The PDK used here is IHP SG13G2 with a modified .lib file: the timing, capacitance and power values were changed, while the .lef, .gds and wire RC files are unchanged. All results below are for the modified .lib, and differ from what the original PDK gives.

$ cat config.mk
export PLATFORM = ihp-sg13g2
export DESIGN_NAME = seg7_scan_driver
export DESIGN_NICKNAME = d
export VERILOG_FILES = /design/src/rtl/seg7_scan_driver.sv
export SDC_FILE = /design/constraint.sdc
export NUM_CORES = 1
export LEC_CHECK = 0
export BUFFER_PORTS_ARGS = -buffer_cell sg13g2_buf_2
export CAP_MARGIN = 20
export CORE_MARGIN = 22
export CORE_UTILIZATION = 57
export CTS_CLUSTER_DIAMETER = 80
export DETAILED_ROUTE_END_ITERATION = 6
export LIB_FILES = /design/modified/sg13g2_stdcell_typ_1p20V_25C.lib
export PLACE_DENSITY = 0.82
export SLEW_MARGIN = 20
export SYNTH_ARGS = -nofsm -noshare
export SYNTH_HDL_FRONTEND = slang
export SYNTH_SLANG_ARGS = --single-unit
$ cat constraint.sdc
create_clock -name clk -period 2 [get_ports clk]
set_input_delay 0.5 -clock clk [delete_from_list [all_inputs] [get_ports clk]]
set_output_delay 0.5 -clock clk [all_outputs]
set_load 0.02 [all_outputs]
$ cat src/rtl/seg7_scan_driver.sv
// seg7_scan_driver: multiplexed 7-segment display scanner.
// A prescaler times each digit slot. A digit index walks the digits in turn.
// A frame counter drives the blink phase. Held digit data is decoded, then
// overridden by lamp test, blink and leading-zero blanking, and registered
// onto seg/dp/an with the selected output polarity.
module seg7_scan_driver #(
  parameter int NUM_DIGITS   = 4,
  parameter int SCAN_DIV     = 50000,
  parameter int BLINK_FRAMES = 64,
  parameter bit ACTIVE_LOW   = 1'b1
) (
  input  logic                    clk,
  input  logic                    rst_n,
  input  logic [4*NUM_DIGITS-1:0] bcd_in,
  input  logic                    load,
  input  logic [NUM_DIGITS-1:0]   dp_in,
  input  logic [NUM_DIGITS-1:0]   blink_en,
  input  logic                    blank_lz,
  input  logic                    lamp_test,
  output logic [6:0]              seg,
  output logic                    dp,
  output logic [NUM_DIGITS-1:0]   an,
  output logic                    frame_done
);

  localparam int PW = (SCAN_DIV > 1) ? $clog2(SCAN_DIV) : 1;
  localparam int IW = (NUM_DIGITS > 1) ? $clog2(NUM_DIGITS) : 1;
  localparam int FW = (BLINK_FRAMES > 1) ? $clog2(BLINK_FRAMES) : 1;
  localparam logic [PW-1:0] PRESC_LAST = PW'(SCAN_DIV - 1);
  localparam logic [IW-1:0] IDX_LAST   = IW'(NUM_DIGITS - 1);
  localparam logic [FW-1:0] FRAME_LAST = FW'(BLINK_FRAMES - 1);
  localparam logic          POL        = ACTIVE_LOW;

  // Hex digit to segments, active-high, bit 6 = a ... bit 0 = g.
  function automatic logic [6:0] hex_decode(input logic [3:0] code);
    logic [6:0] s;
    case (code)
      4'h0: s = 7'h7E;
      4'h1: s = 7'h30;
      4'h2: s = 7'h6D;
      4'h3: s = 7'h79;
      4'h4: s = 7'h33;
      4'h5: s = 7'h5B;
      4'h6: s = 7'h5F;
      4'h7: s = 7'h70;
      4'h8: s = 7'h7F;
      4'h9: s = 7'h7B;
      4'hA: s = 7'h77;
      4'hB: s = 7'h1F;
      4'hC: s = 7'h4E;
      4'hD: s = 7'h3D;
      4'hE: s = 7'h4F;
      default: s = 7'h47;
    endcase
    return s;
  endfunction

  logic [PW-1:0]           presc_p0;
  logic [IW-1:0]           idx_p0;
  logic [FW-1:0]           frame_cnt;
  logic                    blink_phase;
  logic [4*NUM_DIGITS-1:0] bcd_q;
  logic [NUM_DIGITS-1:0]   dp_q;
  logic [NUM_DIGITS-1:0]   blink_q;

  logic                    slot_end;
  logic                    frame_end;
  logic [NUM_DIGITS-1:0]   lz_mask;
  logic                    zero_run;
  logic [3:0]              code_p0;
  logic                    dp_req_p0;
  logic                    blink_req_p0;
  logic                    lz_req_p0;
  logic [NUM_DIGITS-1:0]   an_hi_p0;
  logic [6:0]              seg_hi_p0;
  logic                    dp_hi_p0;

  assign slot_end  = (presc_p0 == PRESC_LAST);
  assign frame_end = slot_end && (idx_p0 == IDX_LAST);

  // Slot prescaler, digit index, frame counter, blink phase and frame pulse.
  always_ff @(posedge clk or negedge rst_n) begin
    if (!rst_n) begin
      presc_p0    <= '0;
      idx_p0      <= '0;
      frame_cnt   <= '0;
      blink_phase <= 1'b0;
      frame_done  <= 1'b0;
    end else begin
      frame_done <= frame_end;
      if (slot_end) begin
        presc_p0 <= '0;
        idx_p0   <= (idx_p0 == IDX_LAST) ? '0 : idx_p0 + 1'b1;
      end else begin
        presc_p0 <= presc_p0 + 1'b1;
      end
      if (frame_end) begin
        if (frame_cnt == FRAME_LAST) begin
          frame_cnt   <= '0;
          blink_phase <= ~blink_phase;
        end else begin
          frame_cnt <= frame_cnt + 1'b1;
        end
      end
    end
  end

  // Holding registers for the displayed data, refreshed on every load clock.
  always_ff @(posedge clk or negedge rst_n) begin
    if (!rst_n) begin
      bcd_q   <= '0;
      dp_q    <= '0;
      blink_q <= '0;
    end else if (load) begin
      bcd_q   <= bcd_in;
      dp_q    <= dp_in;
      blink_q <= blink_en;
    end
  end

  // Leading-zero mask: a digit qualifies when it and all higher digits are zero; the LSD never does.
  always_comb begin
    zero_run = 1'b1;
    lz_mask  = '0;
    for (int i = NUM_DIGITS - 1; i >= 0; i--) begin
      zero_run   = zero_run && (bcd_q[4*i +: 4] == 4'h0);
      lz_mask[i] = zero_run && (i != 0);
    end
  end

  // Select the active digit's data and resolve lamp test > blink > blanking > decode.
  always_comb begin
    code_p0      = 4'h0;
    dp_req_p0    = 1'b0;
    blink_req_p0 = 1'b0;
    lz_req_p0    = 1'b0;
    an_hi_p0     = '0;
    for (int i = 0; i < NUM_DIGITS; i++) begin
      if (idx_p0 == IW'(i)) begin
        code_p0      = bcd_q[4*i +: 4];
        dp_req_p0    = dp_q[i];
        blink_req_p0 = blink_q[i];
        lz_req_p0    = lz_mask[i];
        an_hi_p0[i]  = 1'b1;
      end
    end
    if (lamp_test) begin
      seg_hi_p0 = 7'h7F;
      dp_hi_p0  = 1'b1;
    end else if (blink_phase && blink_req_p0) begin
      seg_hi_p0 = 7'h00;
      dp_hi_p0  = 1'b0;
    end else if (blank_lz && lz_req_p0) begin
      seg_hi_p0 = 7'h00;
      dp_hi_p0  = 1'b0;
    end else begin
      seg_hi_p0 = hex_decode(code_p0);
      dp_hi_p0  = dp_req_p0;
    end
  end

  // Registered display outputs with the configured polarity; all dark in reset.
  always_ff @(posedge clk or negedge rst_n) begin
    if (!rst_n) begin
      seg <= {7{POL}};
      dp  <= POL;
      an  <= {NUM_DIGITS{POL}};
    end else begin
      seg <= seg_hi_p0 ^ {7{POL}};
      dp  <= dp_hi_p0 ^ POL;
      an  <= an_hi_p0 ^ {NUM_DIGITS{POL}};
    end
  end

endmodule

$ cat ihp-sg13g2_excerpts/config.mk
# Some lines of ihp-sg13g2/config.mk
# A value set with ?= is a default, which the design's own settings replace.
export DONT_USE_CELLS += \
sg13g2_lgcp_1 \
sg13g2_sighold \
sg13g2_slgcp_1 \
sg13g2_dfrbp_2
export CORE_MARGIN ?= 17.5
export PLACE_DENSITY ?= 0.65
export MIN_ROUTING_LAYER    ?= Metal2
export MAX_ROUTING_LAYER    ?= Metal5
$ cat ihp-sg13g2_excerpts/tech.lef
# Some lines of ihp-sg13g2/lef/sg13g2_tech.lef
LAYER Metal2
  TYPE ROUTING ;
  DIRECTION VERTICAL ;
  PITCH 0.48 ;
  WIDTH 0.20 ;
END Metal2
LAYER Metal3
  TYPE ROUTING ;
  DIRECTION HORIZONTAL ;
  PITCH 0.42 ;
  WIDTH 0.20 ;
END Metal3
LAYER Metal4
  TYPE ROUTING ;
  DIRECTION VERTICAL ;
  PITCH 0.48 ;
  WIDTH 0.20 ;
END Metal4
LAYER Metal5
  TYPE ROUTING ;
  DIRECTION HORIZONTAL ;
  PITCH 0.42 ;
  WIDTH 0.20 ;
END Metal5
# Some lines of ihp-sg13g2/lef/sg13g2_stdcell.lef
SITE CoreSite
  CLASS CORE ;
  SIZE 0.48 BY 3.78 ;
END CoreSite
$ cat ihp-sg13g2_excerpts/setRC.tcl
# Some lines of ihp-sg13g2/setRC.tcl
# Resistance in kohm and capacitance in pF, per um of wire. Final timing uses extracted values instead.
set_layer_rc -layer Metal2 -resistance 2.53519E-03 -capacitance 1.69121E-04
set_layer_rc -layer Metal3 -resistance 1.54329E-03 -capacitance 1.82832E-04
set_layer_rc -layer Metal4 -resistance 6.31424E-04 -capacitance 1.66454E-04
set_layer_rc -layer Metal5 -resistance 6.84051E-04 -capacitance 8.57431E-05
set_wire_rc -signal -resistance 2.07259E-03 -capacitance 1.73072E-04
set_wire_rc -clock -resistance 2.48603E-03 -capacitance 1.44812E-04
$ cat ihp-sg13g2_excerpts/modified/cells.lib
/* modified .lib (not the original values) */
/* An excerpt, not the whole library; the values are the modified ones that the flow read. Cells:
   for some kinds of gate, the type with the most total area after synthesis (run 1). Some cells of
   the worst setup path after layout (run 1) are included. Delay tables are given for some arcs of
   that path, cut to the rows and columns near its slews and loads. Where several tables fit an
   arc's edges, the slowest sets its delay; tables that set no delay on this path are left out. The
   other tables are samples, cut to their first index points. Other cells, attributes and tables are
   omitted. */
/* /design/modified/sg13g2_stdcell_typ_1p20V_25C.lib (modified) */
library (sg13g2_stdcell_typ_1p20V_25C) {
  delay_model : table_lookup;
  capacitive_load_unit (1,pf);
  leakage_power_unit : "1pW";
  time_unit : "1ns";
  voltage_unit : "1V";
  nom_voltage : 1.2;
  power_lut_template (POWER_7x7ds1) {
    variable_1 : input_transition_time;
    variable_2 : total_output_net_capacitance;
  }
  lu_table_template (TIMING_DELAY_7x7ds1) {
    variable_1 : input_net_transition;
    variable_2 : total_output_net_capacitance;
  }
  power_lut_template (passive_POWER_7x1ds1) {
    variable_1 : input_transition_time;
  }
  cell (sg13g2_a21o_1) {
    area : 12.7008;
    cell_leakage_power : 121.888;
    pin (X) {
      direction : "output";
      function : "((A1*A2)+B1)";
      max_capacitance : 0.3;
      timing () {
        related_pin : "A1";
        timing_sense : positive_unate;
        timing_type : combinational;
        when : "!B1";
        cell_fall (TIMING_DELAY_7x7ds1) {
          index_1 ("0.0186, 0.0966, 0.174, 0.3294");
          index_2 ("0.001, 0.0234, 0.039");
          values ( \
            "0.08835, 0.149443, 0.183724", \
            "0.117037, 0.178781, 0.21323", \
            "0.136323, 0.199758, 0.234469", \
            "0.164404, 0.23135, 0.266508" \
          );
        }
      }
    }
    pin (A1) {
      direction : "input";
      capacitance : 0.00279911;
    }
    pin (A2) {
      direction : "input";
      capacitance : 0.00289156;
    }
    pin (B1) {
      direction : "input";
      capacitance : 0.00271058;
    }
  }
  cell (sg13g2_and2_1) {
    area : 9.072;
    cell_leakage_power : 78.4377;
    pin (X) {
      direction : "output";
      function : "(A*B)";
      max_capacitance : 0.3;
      timing () {
        related_pin : "A";
        timing_sense : positive_unate;
        timing_type : combinational;
        cell_rise (TIMING_DELAY_7x7ds1) {
          index_1 ("0.0186, 0.0966");
          index_2 ("0.001, 0.0234, 0.039");
          values ( \
            "0.0643086, 0.13103, 0.173421", \
            "0.0955326, 0.163198, 0.205516" \
          );
        }
      }
    }
    pin (A) {
      direction : "input";
      capacitance : 0.00312735;
    }
    pin (B) {
      direction : "input";
      capacitance : 0.00311943;
    }
  }
  cell (sg13g2_buf_1) {
    area : 7.2576;
    pin (X) {
      direction : "output";
      function : "A";
      max_capacitance : 0.3;
      timing () {
        related_pin : "A";
        timing_sense : positive_unate;
        timing_type : combinational;
        cell_rise (TIMING_DELAY_7x7ds1) {
          index_1 ("0.174, 0.3294, 0.6408");
          index_2 ("0.001, 0.0234, 0.039");
          values ( \
            "0.153606, 0.252753, 0.317228", \
            "0.196704, 0.300002, 0.364355", \
            "0.254643, 0.368532, 0.432333" \
          );
        }
      }
    }
    pin (A) {
      direction : "input";
      capacitance : 0.00278397;
    }
  }
  cell (sg13g2_buf_8) {
    area : 23.5872;
    cell_leakage_power : 561.079;
    pin (X) {
      direction : "output";
      function : "A";
      max_capacitance : 2.4;
    }
    pin (A) {
      direction : "input";
      capacitance : 0.0105359;
    }
  }
  cell (sg13g2_dfrbpq_1) {
    area : 48.9888;
    cell_leakage_power : 204.206;
    pin (Q) {
      direction : "output";
      function : "IQ";
      max_capacitance : 0.3;
      timing () {
        related_pin : "CLK";
        timing_sense : non_unate;
        timing_type : rising_edge;
        cell_rise (TIMING_DELAY_7x7ds1) {
          index_1 ("0.0186, 0.0966");
          index_2 ("0.0234, 0.039, 0.0648, 0.108");
          values ( \
            "0.223772, 0.267521, 0.340109, 0.460847", \
            "0.262299, 0.306165, 0.378392, 0.49921" \
          );
        }
      }
    }
    pin (CLK) {
      direction : "input";
      capacitance : 0.00274198;
      internal_power () {
        rise_power (passive_POWER_7x1ds1) {
          index_1 ("0.0186, 0.0966, 0.174");
          values ( \
            "0.0102735, 0.00991427, 0.00993882" \
          );
        }
      }
    }
    pin (D) {
      direction : "input";
      capacitance : 0.00140542;
    }
    pin (RESET_B) {
      direction : "input";
      capacitance : 0.00503579;
    }
    ff (IQ,IQN) {
      clear : "RESET_B'";
      clocked_on : "CLK";
      next_state : "D";
    }
  }
  cell (sg13g2_inv_1) {
    area : 5.4432;
    cell_leakage_power : 42.8422;
    pin (Y) {
      direction : "output";
      function : "!(A)";
      max_capacitance : 0.3;
    }
    pin (A) {
      direction : "input";
      capacitance : 0.00352696;
    }
  }
  cell (sg13g2_inv_4) {
    area : 10.8864;
    pin (Y) {
      direction : "output";
      function : "!(A)";
      max_capacitance : 1.2;
      timing () {
        related_pin : "A";
        timing_sense : negative_unate;
        timing_type : combinational;
        cell_rise (TIMING_DELAY_7x7ds1) {
          index_1 ("0.174, 0.3294");
          index_2 ("0.001, 0.0936");
          values ( \
            "0.0618926, 0.261354", \
            "0.0749058, 0.345875" \
          );
        }
      }
    }
    pin (A) {
      direction : "input";
      capacitance : 0.013802;
    }
  }
  cell (sg13g2_mux2_1) {
    area : 18.144;
    cell_leakage_power : 133.023;
    pin (X) {
      direction : "output";
      function : "(!S*A0)+(S*A1)";
      max_capacitance : 0.3;
      timing () {
        related_pin : "A0";
        timing_sense : positive_unate;
        timing_type : combinational;
        cell_rise (TIMING_DELAY_7x7ds1) {
          index_1 ("0.0186, 0.0966");
          index_2 ("0.001, 0.0234");
          values ( \
            "0.0972031, 0.184091", \
            "0.140898, 0.228195" \
          );
        }
      }
      internal_power () {
        related_pin : "S";
        rise_power (POWER_7x7ds1) {
          index_1 ("0.0186, 0.0966, 0.174");
          index_2 ("0.001, 0.0234");
          values ( \
            "0.0087137, 0.00907908", \
            "0.00862601, 0.00897286", \
            "0.00859606, 0.00887494" \
          );
        }
      }
    }
    pin (A0) {
      direction : "input";
      capacitance : 0.00225225;
    }
    pin (A1) {
      direction : "input";
      capacitance : 0.00233653;
    }
    pin (S) {
      direction : "input";
      capacitance : 0.00409075;
    }
  }
  cell (sg13g2_nand2_1) {
    area : 7.2576;
    cell_leakage_power : 43.0602;
    pin (Y) {
      direction : "output";
      function : "!(A*B)";
      max_capacitance : 0.3;
      timing () {
        related_pin : "A";
        timing_sense : negative_unate;
        timing_type : combinational;
        cell_fall (TIMING_DELAY_7x7ds1) {
          index_1 ("0.0966, 0.174, 0.3294, 0.6408");
          index_2 ("0.001, 0.0234, 0.039");
          values ( \
            "0.0566364, 0.177191, 0.246289", \
            "0.0703768, 0.215282, 0.289103", \
            "0.0891674, 0.275156, 0.361758", \
            "0.115815, 0.363506, 0.474005" \
          );
        }
      }
    }
    pin (A) {
      direction : "input";
      capacitance : 0.00294365;
    }
    pin (B) {
      direction : "input";
      capacitance : 0.00303768;
    }
  }
  cell (sg13g2_nor2_1) {
    area : 7.2576;
    cell_leakage_power : 35.6571;
    pin (Y) {
      direction : "output";
      function : "!(A+B)";
      max_capacitance : 0.3;
    }
    pin (A) {
      direction : "input";
      capacitance : 0.00346638;
    }
    pin (B) {
      direction : "input";
      capacitance : 0.00332773;
    }
  }
  cell (sg13g2_nor3_1) {
    area : 9.072;
    pin (Y) {
      direction : "output";
      function : "!(A+B+C)";
      max_capacitance : 0.3;
      timing () {
        related_pin : "C";
        timing_sense : negative_unate;
        timing_type : combinational;
        cell_rise (TIMING_DELAY_7x7ds1) {
          index_1 ("0.0186, 0.0966");
          index_2 ("0.001, 0.0234, 0.039, 0.0648");
          values ( \
            "0.0516718, 0.240549, 0.368966, 0.580992", \
            "0.0751323, 0.268201, 0.397122, 0.60973" \
          );
        }
      }
    }
    pin (A) {
      direction : "input";
      capacitance : 0.00343252;
    }
    pin (B) {
      direction : "input";
      capacitance : 0.00344538;
    }
    pin (C) {
      direction : "input";
      capacitance : 0.00330459;
    }
  }
  cell (sg13g2_o21ai_1) {
    area : 9.072;
    cell_leakage_power : 97.5128;
    pin (Y) {
      direction : "output";
      function : "!((A1+A2)*B1)";
      max_capacitance : 0.3;
      timing () {
        related_pin : "A1";
        timing_sense : negative_unate;
        timing_type : combinational;
        cell_rise (TIMING_DELAY_7x7ds1) {
          index_1 ("0.0186, 0.0966, 0.174");
          index_2 ("0.001, 0.0234, 0.039");
          values ( \
            "0.0594889, 0.199028, 0.294576", \
            "0.08486, 0.227868, 0.323668", \
            "0.101357, 0.252551, 0.348701" \
          );
        }
      }
    }
    pin (A1) {
      direction : "input";
      capacitance : 0.00330412;
    }
    pin (A2) {
      direction : "input";
      capacitance : 0.00327379;
    }
    pin (B1) {
      direction : "input";
      capacitance : 0.00314544;
    }
  }
  cell (sg13g2_or2_1) {
    area : 9.072;
    cell_leakage_power : 44.809;
    pin (X) {
      direction : "output";
      function : "(A+B)";
      max_capacitance : 0.3;
      timing () {
        related_pin : "A";
        timing_sense : positive_unate;
        timing_type : combinational;
        cell_rise (TIMING_DELAY_7x7ds1) {
          index_1 ("0.0186, 0.0966, 0.174");
          index_2 ("0.001, 0.0234");
          values ( \
            "0.052421, 0.113777", \
            "0.0869833, 0.148826", \
            "0.109272, 0.171924" \
          );
        }
      }
    }
    pin (A) {
      direction : "input";
      capacitance : 0.00266625;
    }
    pin (B) {
      direction : "input";
      capacitance : 0.00248089;
    }
  }
  cell (sg13g2_xnor2_1) {
    area : 14.5152;
    cell_leakage_power : 87.6452;
    pin (Y) {
      direction : "output";
      function : "!(A^B)";
      max_capacitance : 0.3;
      timing () {
        related_pin : "A";
        timing_sense : non_unate;
        timing_type : combinational;
        cell_rise (TIMING_DELAY_7x7ds1) {
          index_1 ("0.0186, 0.0966, 0.174");
          index_2 ("0.001, 0.0234, 0.039");
          values ( \
            "0.055484, 0.190143, 0.281874", \
            "0.0835766, 0.222955, 0.315057", \
            "0.101028, 0.251294, 0.344192" \
          );
        }
      }
      internal_power () {
        related_pin : "B";
        rise_power (POWER_7x7ds1) {
          index_1 ("0.0186, 0.0966, 0.174");
          index_2 ("0.001, 0.0234, 0.039");
          values ( \
            "0.00890922, 0.00887219, 0.00867007", \
            "0.00853157, 0.00870813, 0.00866523", \
            "0.00853782, 0.00872375, 0.00866216" \
          );
        }
      }
    }
    pin (A) {
      direction : "input";
      capacitance : 0.00668993;
    }
    pin (B) {
      direction : "input";
      capacitance : 0.00605509;
    }
  }
}
(results with the modified .lib)
# == Cells and area after synthesis (run 1), for the excerpt's cell types ==
# synth_cells_by_type
cell_type,n,total_area_um2
dfrbpq_1,62,3037.3
mux2_1,28,508.0
xnor2_1,16,232.2
nor2_1,17,123.4
inv_1,19,103.4
nand2_1,14,101.6
a21o_1,7,88.9
buf_8,3,70.8
nor3_1,7,63.5
and2_1,4,36.3
o21ai_1,4,36.3
or2_1,4,36.3
inv_4,3,32.7
buf_1,3,21.8
types not in the excerpt (16),51,742.1
all cells,242,5234.5

# == Worst setup path after layout (run 1), arc by arc ==
# With extracted wires. A load is pins plus wire; the timer also models wire resistance, so a delay can differ from the table's value at that load.
# layout_launch
path_type,reg2reg
launch_clk_at_ns,0.5644
# layout_path_arcs
cell_type,arc,edges,input_wire_delay_ns,input_transition_ns,fanout,load_cap_pF,arc_delay_ns,t_out_ns
dfrbpq_1,CLK -> Q,rise -> rise,0.0000,0.0540,6,0.0481,0.3102,0.8746
buf_1,A -> X,rise -> rise,0.0002,0.2012,8,0.0345,0.3067,1.1814
nand2_1,A -> Y,rise -> fall,0.0002,0.2169,4,0.0284,0.2564,1.4379
inv_4,A -> Y,fall -> rise,0.0003,0.2088,6,0.0230,0.1160,1.5542
nor2_1,A -> Y,rise -> fall,0.0002,0.0951,1,0.0053,0.0608,1.6152
nor3_1,C -> Y,fall -> rise,0.0000,0.0448,5,0.0306,0.3086,1.9239
nor2_1,B -> Y,rise -> fall,0.0008,0.3796,3,0.0115,0.1317,2.0564
a21o_1,A1 -> X,fall -> fall,0.0000,0.0995,1,0.0043,0.1268,2.1833
# layout_path_end
t_arrival_ns,2.1834
required_time_ns,2.4579
path_slack_ns,0.2746

(results with the modified .lib)
==> out/results.txt, run 1 <==
status -> complete, but fails checks
failing checks -> max-fanout violations
Worst Tran Pin Value -> 0.380 ns
largest area contributor in the netlist -> dfrbpq_1
CP Cell Sequence -> buf_1, nand2_1, inv_4, nor2_1, nor3_1, nor2_1, a21o_1
Filler Cell Count -> 427
Yosys top cell area share -> 58.0%
Worst EP required -> 2.46 ns
Metal3 Usage GRT -> 9.74%
TritonCTS buffer count -> 17
Worst path max stage delay -> 0.31 ns
Worst path most repeated cell -> nor2_1
Area Overhead vs Synth -> 16.0%
Hold Buf Count CTS -> 0
FF+latch area -> 3040 µm²
Max Cap Viol -> 0
Final Max Slew Viols -> 0
clock skew -> 0.00738 ns
Avg Vias per Cell -> 6.04
most numerous cell in the Yosys netlist -> dfrbpq_1
worst hold-check path type -> primary input to register
Die ar. -> 19600 µm²
Starting Density -> 58.0%
Synth Warn # -> 1
Internal -> 2.18 mW
post-synth net total -> 271
Post-Layout Cell Count -> 316
count of final setup violators -> 0
WP buf/inv -> 2
cell area after synthesis -> 5230 µm²
setup TNS -> 0 ns
H-tree Lvls -> 4
final hold vios -> 0
CTS tree -> built
Final Util -> 67.3%
DR pass1 iterations -> 4
sequential element share of the synthesized area -> 58.0%
WP depth -> 7
CP top delay family -> simple AND/OR/NAND/NOR gates
Finished Cell Area -> 6070 µm²
Distinct cells, synth -> 30
Rows -> 25
DR iter-0 viols -> 101
CTS sink count -> 62
first-pass GRT wire length -> 12600 µm
crit path launch type -> register
commonest cells in the synthesized netlist -> dfrbpq_1, mux2_1, inv_1
pwr/cell area -> 434 nW/µm²
Post-CTS Setup Inserts -> 0
critical setup path kind -> register to register
Psw -> 0.455 mW
GR Overflow Total -> 0
largest net degree at the start of global routing -> 17
Crit. End Element -> register
# IOs -> 42
post-cts resize count -> 0
sw frac -> 17.3%
n_diodes -> 0
clk buf depth -> 2
routed vias -> 1908
DRC Markers -> 0
CP Max Fanout -> 8
multi-input combinational cell area -> 1930 µm²
synthesized flop and latch total -> 62
Seq pwr share -> 60.8%
max-fanout violation count -> 1
Combinational Power Share -> 6.6%
WL final -> 7950 µm
Clock Power Share -> 32.5%
initial antenna violation count -> 0
core area -> 9030 µm²
Period minus WS final -> 1.73 ns
Final period util -> 86.3%
WP data arrival -> 2.18 ns
DR WL/cell -> 25.1 µm
proportion of layout cells with a drive suffix above 1 -> 21.2%
GPL Wtd Cong -> 0.517
tap cells -> 0
Reg2Reg Depth -> 7
Rel. slew slack -> 84.9%
worst skew pair latency -> 0.57 ns
peak supply drop -> 6480 µV
Metal2 Usage GRT -> 14.9%
WHS Path Cells -> 2
DP Cell Count -> 297
Root Driver -> buf_4
cell count after synthesis -> 242
DIE HEIGHT -> 140 µm
unrepaired setup endpoints after global routing -> false
Clock transition at path regs -> 0.05 ns
chip width -> 140 µm
vias in the first global route -> 2030
placed cell areas -> 5670 µm²
ANT nets after route -> 0
Syn Area/Cell -> 21.6 µm²
post-DP HPWL -> 6160 µm
post-layout net count -> 345
Slowest-stage cell, CP -> dfrbpq_1
Post-synth top flop -> dfrbpq_1
top area cells in the synthesized netlist -> dfrbpq_1, mux2_1, xnor2_1
Metal4 Use GR -> 0.0964%
overall routing resource usage -> 6.03%
port bufs -> 41
leakage power -> 104 nW
Max Fclk -> 0.580 GHz
GRT busiest layer -> Metal2
cell type report:
type / instances / share of cell area [%]
Clock buffer: 19 / 6.69
Inverter: 22 / 2.24
Multi-Input combinational cell: 149 / 31.8
Sequential cell: 62 / 50.0
Timing Repair Buffer: 64 / 9.29
flip-flops by register name, indices dropped and copies added, names as in the netlist:
name and count:
an 4, bcd_q 16, blink_phase 1, blink_q 4, dp 1, dp_q 4, frame_cnt 6, frame_done 1
idx_p0 2, presc_p0 16, seg 7
placed cells by master, fill, tap and decap left out, drive strengths merged, types with 6 or more instances in the layout:
cell    synthesis  routed
buf             9      83
mux2           28      28
mux4            6       6
xor2            7       7
nor3            8       8
nand3           7       7
nand2          14      14
nor4            7       7
dfrbpq         62      62
nand4           8       8
a21o            7       7
inv            22      22
xnor2          16      16
or2             6       6
nor2           17      17
final timing paths:
path | startpoint | endpoint | slack [ns]
max | idx_p0[0] | seg[4] | 0.27
min | dp_in[2] | dp_q[2] | 0.17
max reg2reg | idx_p0[0] | seg[4] | 0.27
min reg2reg | blink_phase | blink_phase | 0.29
max in group asynchronous | rst_n | presc_p0[7] | 1.12
min in group asynchronous | rst_n | presc_p0[1] | 0.23
kinds of logic (layout without fill, tap and decap cells):
group / Yosys count / in the layout / synth area share [%]
AO/OA/AOI/OAI: 15 / 15 / 3.19
XOR/XNOR: 23 / 23 / 6.38
buffers and inverters: 31 / 105 / 5.10
AND/OR/NAND/NOR: 77 / 77 / 13.2
flip-flops: 62 / 62 / 58.0
multiplexers: 34 / 34 / 14.1
power groups by stage:
stage | clock network, mW | registers (mW) | logic [mW]
2_1_floorplan | 0 | 1.62 | 0.116
3_3_place_gp | 0 | 1.63 | 0.170
3_5_place_dp | 0 | 1.63 | 0.175
4_1_cts | 0.875 | 1.60 | 0.176
5_1_grt | 0.928 | 1.61 | 0.190
6_report | 0.858 | 1.60 | 0.175
layer usage:
metal | vias to the layer above | routed length, µm
Metal5 | - | 0
Metal1 | 1037 | -
Metal2 | 851 | 4300
Metal3 | 20 | 3550
Metal4 | 0 | 101
metrics by stage:
step | hold slack (ns) | total power [mW] | worst slack (ns)
3_3_place_gp | 0.276 | 1.80 | 0.412
3_5_place_dp | 0.279 | 1.80 | 0.306
4_1_cts | 0.151 | 2.65 | 0.301
6_report | 0.167 | 2.64 | 0.275
2_1_floorplan | 0.263 | 1.73 | 0.624
5_1_grt | 0.122 | 2.73 | 0.178
Note: power is estimated with default switching activity, not from simulation.
==> run 2, diff against run 1 <==
PLACE_DENSITY = 0.91   (was 0.82)
(results with the modified .lib)
==> run 2 against run 1 <==
  * Sequential share of layout area is 0.18 points higher
  * Fmax grew 3.4%
  * The flow still finishes with violations (max-fanout violations)
  * Power increased by 0.18%
  * Critical path type unchanged
  * Count of clock-buffer cells in the layout unchanged
  * Wire length is 4.1% higher
  * Largest cell class unchanged
  * Sequential power about the same
  * Clock skew shrank 0.00056 ns
==> out/results.txt, run 2 (same netlist as run 1, synthesis figures left out) <==
peak supply drop -> 4800 µV
Period minus WS final -> 1.67 ns
GR Overflow Total -> 0
Rows -> 25
setup TNS -> 0 ns
unrepaired setup endpoints after global routing -> false
Worst path most repeated cell -> nor2_1
WP depth -> 7
DR iter-0 viols -> 120
clock skew -> 0.00682 ns
Top Registers -> bcd_q: 16 flops, presc_p0: 16 flops, seg: 7 flops
Post-Layout Cell Count -> 314
Die ar. -> 19600 µm²
crit path launch type -> register
placed cell areas -> 5650 µm²
Area Overhead vs Synth -> 15.6%
post-DP HPWL -> 6180 µm
Starting Density -> 58.0%
DP Cell Count -> 295
Reg2Reg Depth -> 7
pwr/cell area -> 436 nW/µm²
H-tree Lvls -> 4
Slowest-stage cell, CP -> dfrbpq_1
first-pass GRT wire length -> 13100 µm
proportion of layout cells with a drive suffix above 1 -> 21.0%
n_diodes -> 0
Max Cap Viol -> 0
worst hold-check path type -> primary input to register
count of final setup violators -> 0
chip width -> 140 µm
Design Power -> 2.64 mW
largest net degree at the start of global routing -> 17
leakage power -> 106 nW
post-layout net count -> 343
routed vias -> 1909
DR pass1 iterations -> 4
WHS Path Cells -> 2
max-fanout violation count -> 1
CTS tree -> built
Final period util -> 83.4%
Max Fclk -> 0.599 GHz
WP data arrival -> 2.13 ns
most frequent cells in the layout -> dfrbpq_1, buf_2, mux2_1, buf_1, inv_1
GPL Wtd Cong -> 0.508
CP Cell Sequence -> buf_1, nand2_1, inv_4, nor2_1, nor3_1, nor2_1, a21o_1
Worst EP required -> 2.46 ns
CP top delay family -> simple AND/OR/NAND/NOR gates
setup slack, reg-to-reg -> 0.33 ns
DRC Markers -> 0
Final Util -> 67.1%
pre-CTS WS -> 0.368 ns
Avg Vias per Cell -> 6.08
critical setup path kind -> register to register
worst skew pair latency -> 0.57 ns
most common cell after layout, fill and taps aside -> dfrbpq_1
clk buf depth -> 2
failing checks -> max-fanout violations
Crit. End Element -> register
core area -> 9030 µm²
Worst path max stage delay -> 0.32 ns
Finished Cell Area -> 6050 µm²
ANT nets after route -> 0
Rel. slew slack -> 86.3%
Post-CTS Setup Inserts -> 0
vias in the first global route -> 2077
Final Max Slew Viols -> 0
Hold Buf Count CTS -> 0
post-cts resize count -> 0
DIE HEIGHT -> 140 µm
Worst Tran Pin Value -> 0.344 ns
port bufs -> 41
initial antenna violation count -> 0
# IOs -> 42
WP buf/inv -> 2
WL final -> 8270 µm
status -> complete, but fails checks
TritonCTS buffer count -> 17
setup ws final -> 0.331 ns
Root Driver -> buf_4
DR WL/cell -> 26.3 µm
CP Max Fanout -> 8
tap cells -> 0
final hold vios -> 0
Hold Slack -> 0.162 ns
overall routing resource usage -> 6.15%
CTS sink count -> 62
Clock transition at path regs -> 0.06 ns
## run 2: report_power, final
part	switching (mW)	total, mW	internal [mW]
clock	0.352	0.859	0.507
combinational	0.0830	0.176	0.0928
sequential	0.0252	1.61	1.58
total	0.461	2.64	2.18
## run 2: worst paths after layout
path,from,endpoint
worst max-delay path,idx_p0[0],dp
worst min-delay path,bcd_in[13],bcd_q[13]
worst max register to register,idx_p0[0],dp
worst min register to register,frame_cnt[5],frame_cnt[5]
max in group asynchronous,rst_n,blink_q[1]
min in group asynchronous,rst_n,bcd_q[6]
## run 2: layout make-up
type	instances	area, µm²
inverter	22	136
fill	411	2970
sequential	62	3040
timing repair buffer	62	543
clock buffer	19	406
multi-input combinational	149	1930
## run 2: layer usage
layer	global-route usage (%)	routed length, µm	up-vias
Metal3	9.52	3490	29
Metal4	0	168	0
Metal1	-	-	1023
Metal2	15.8	4610	857
Metal5	0	0	-
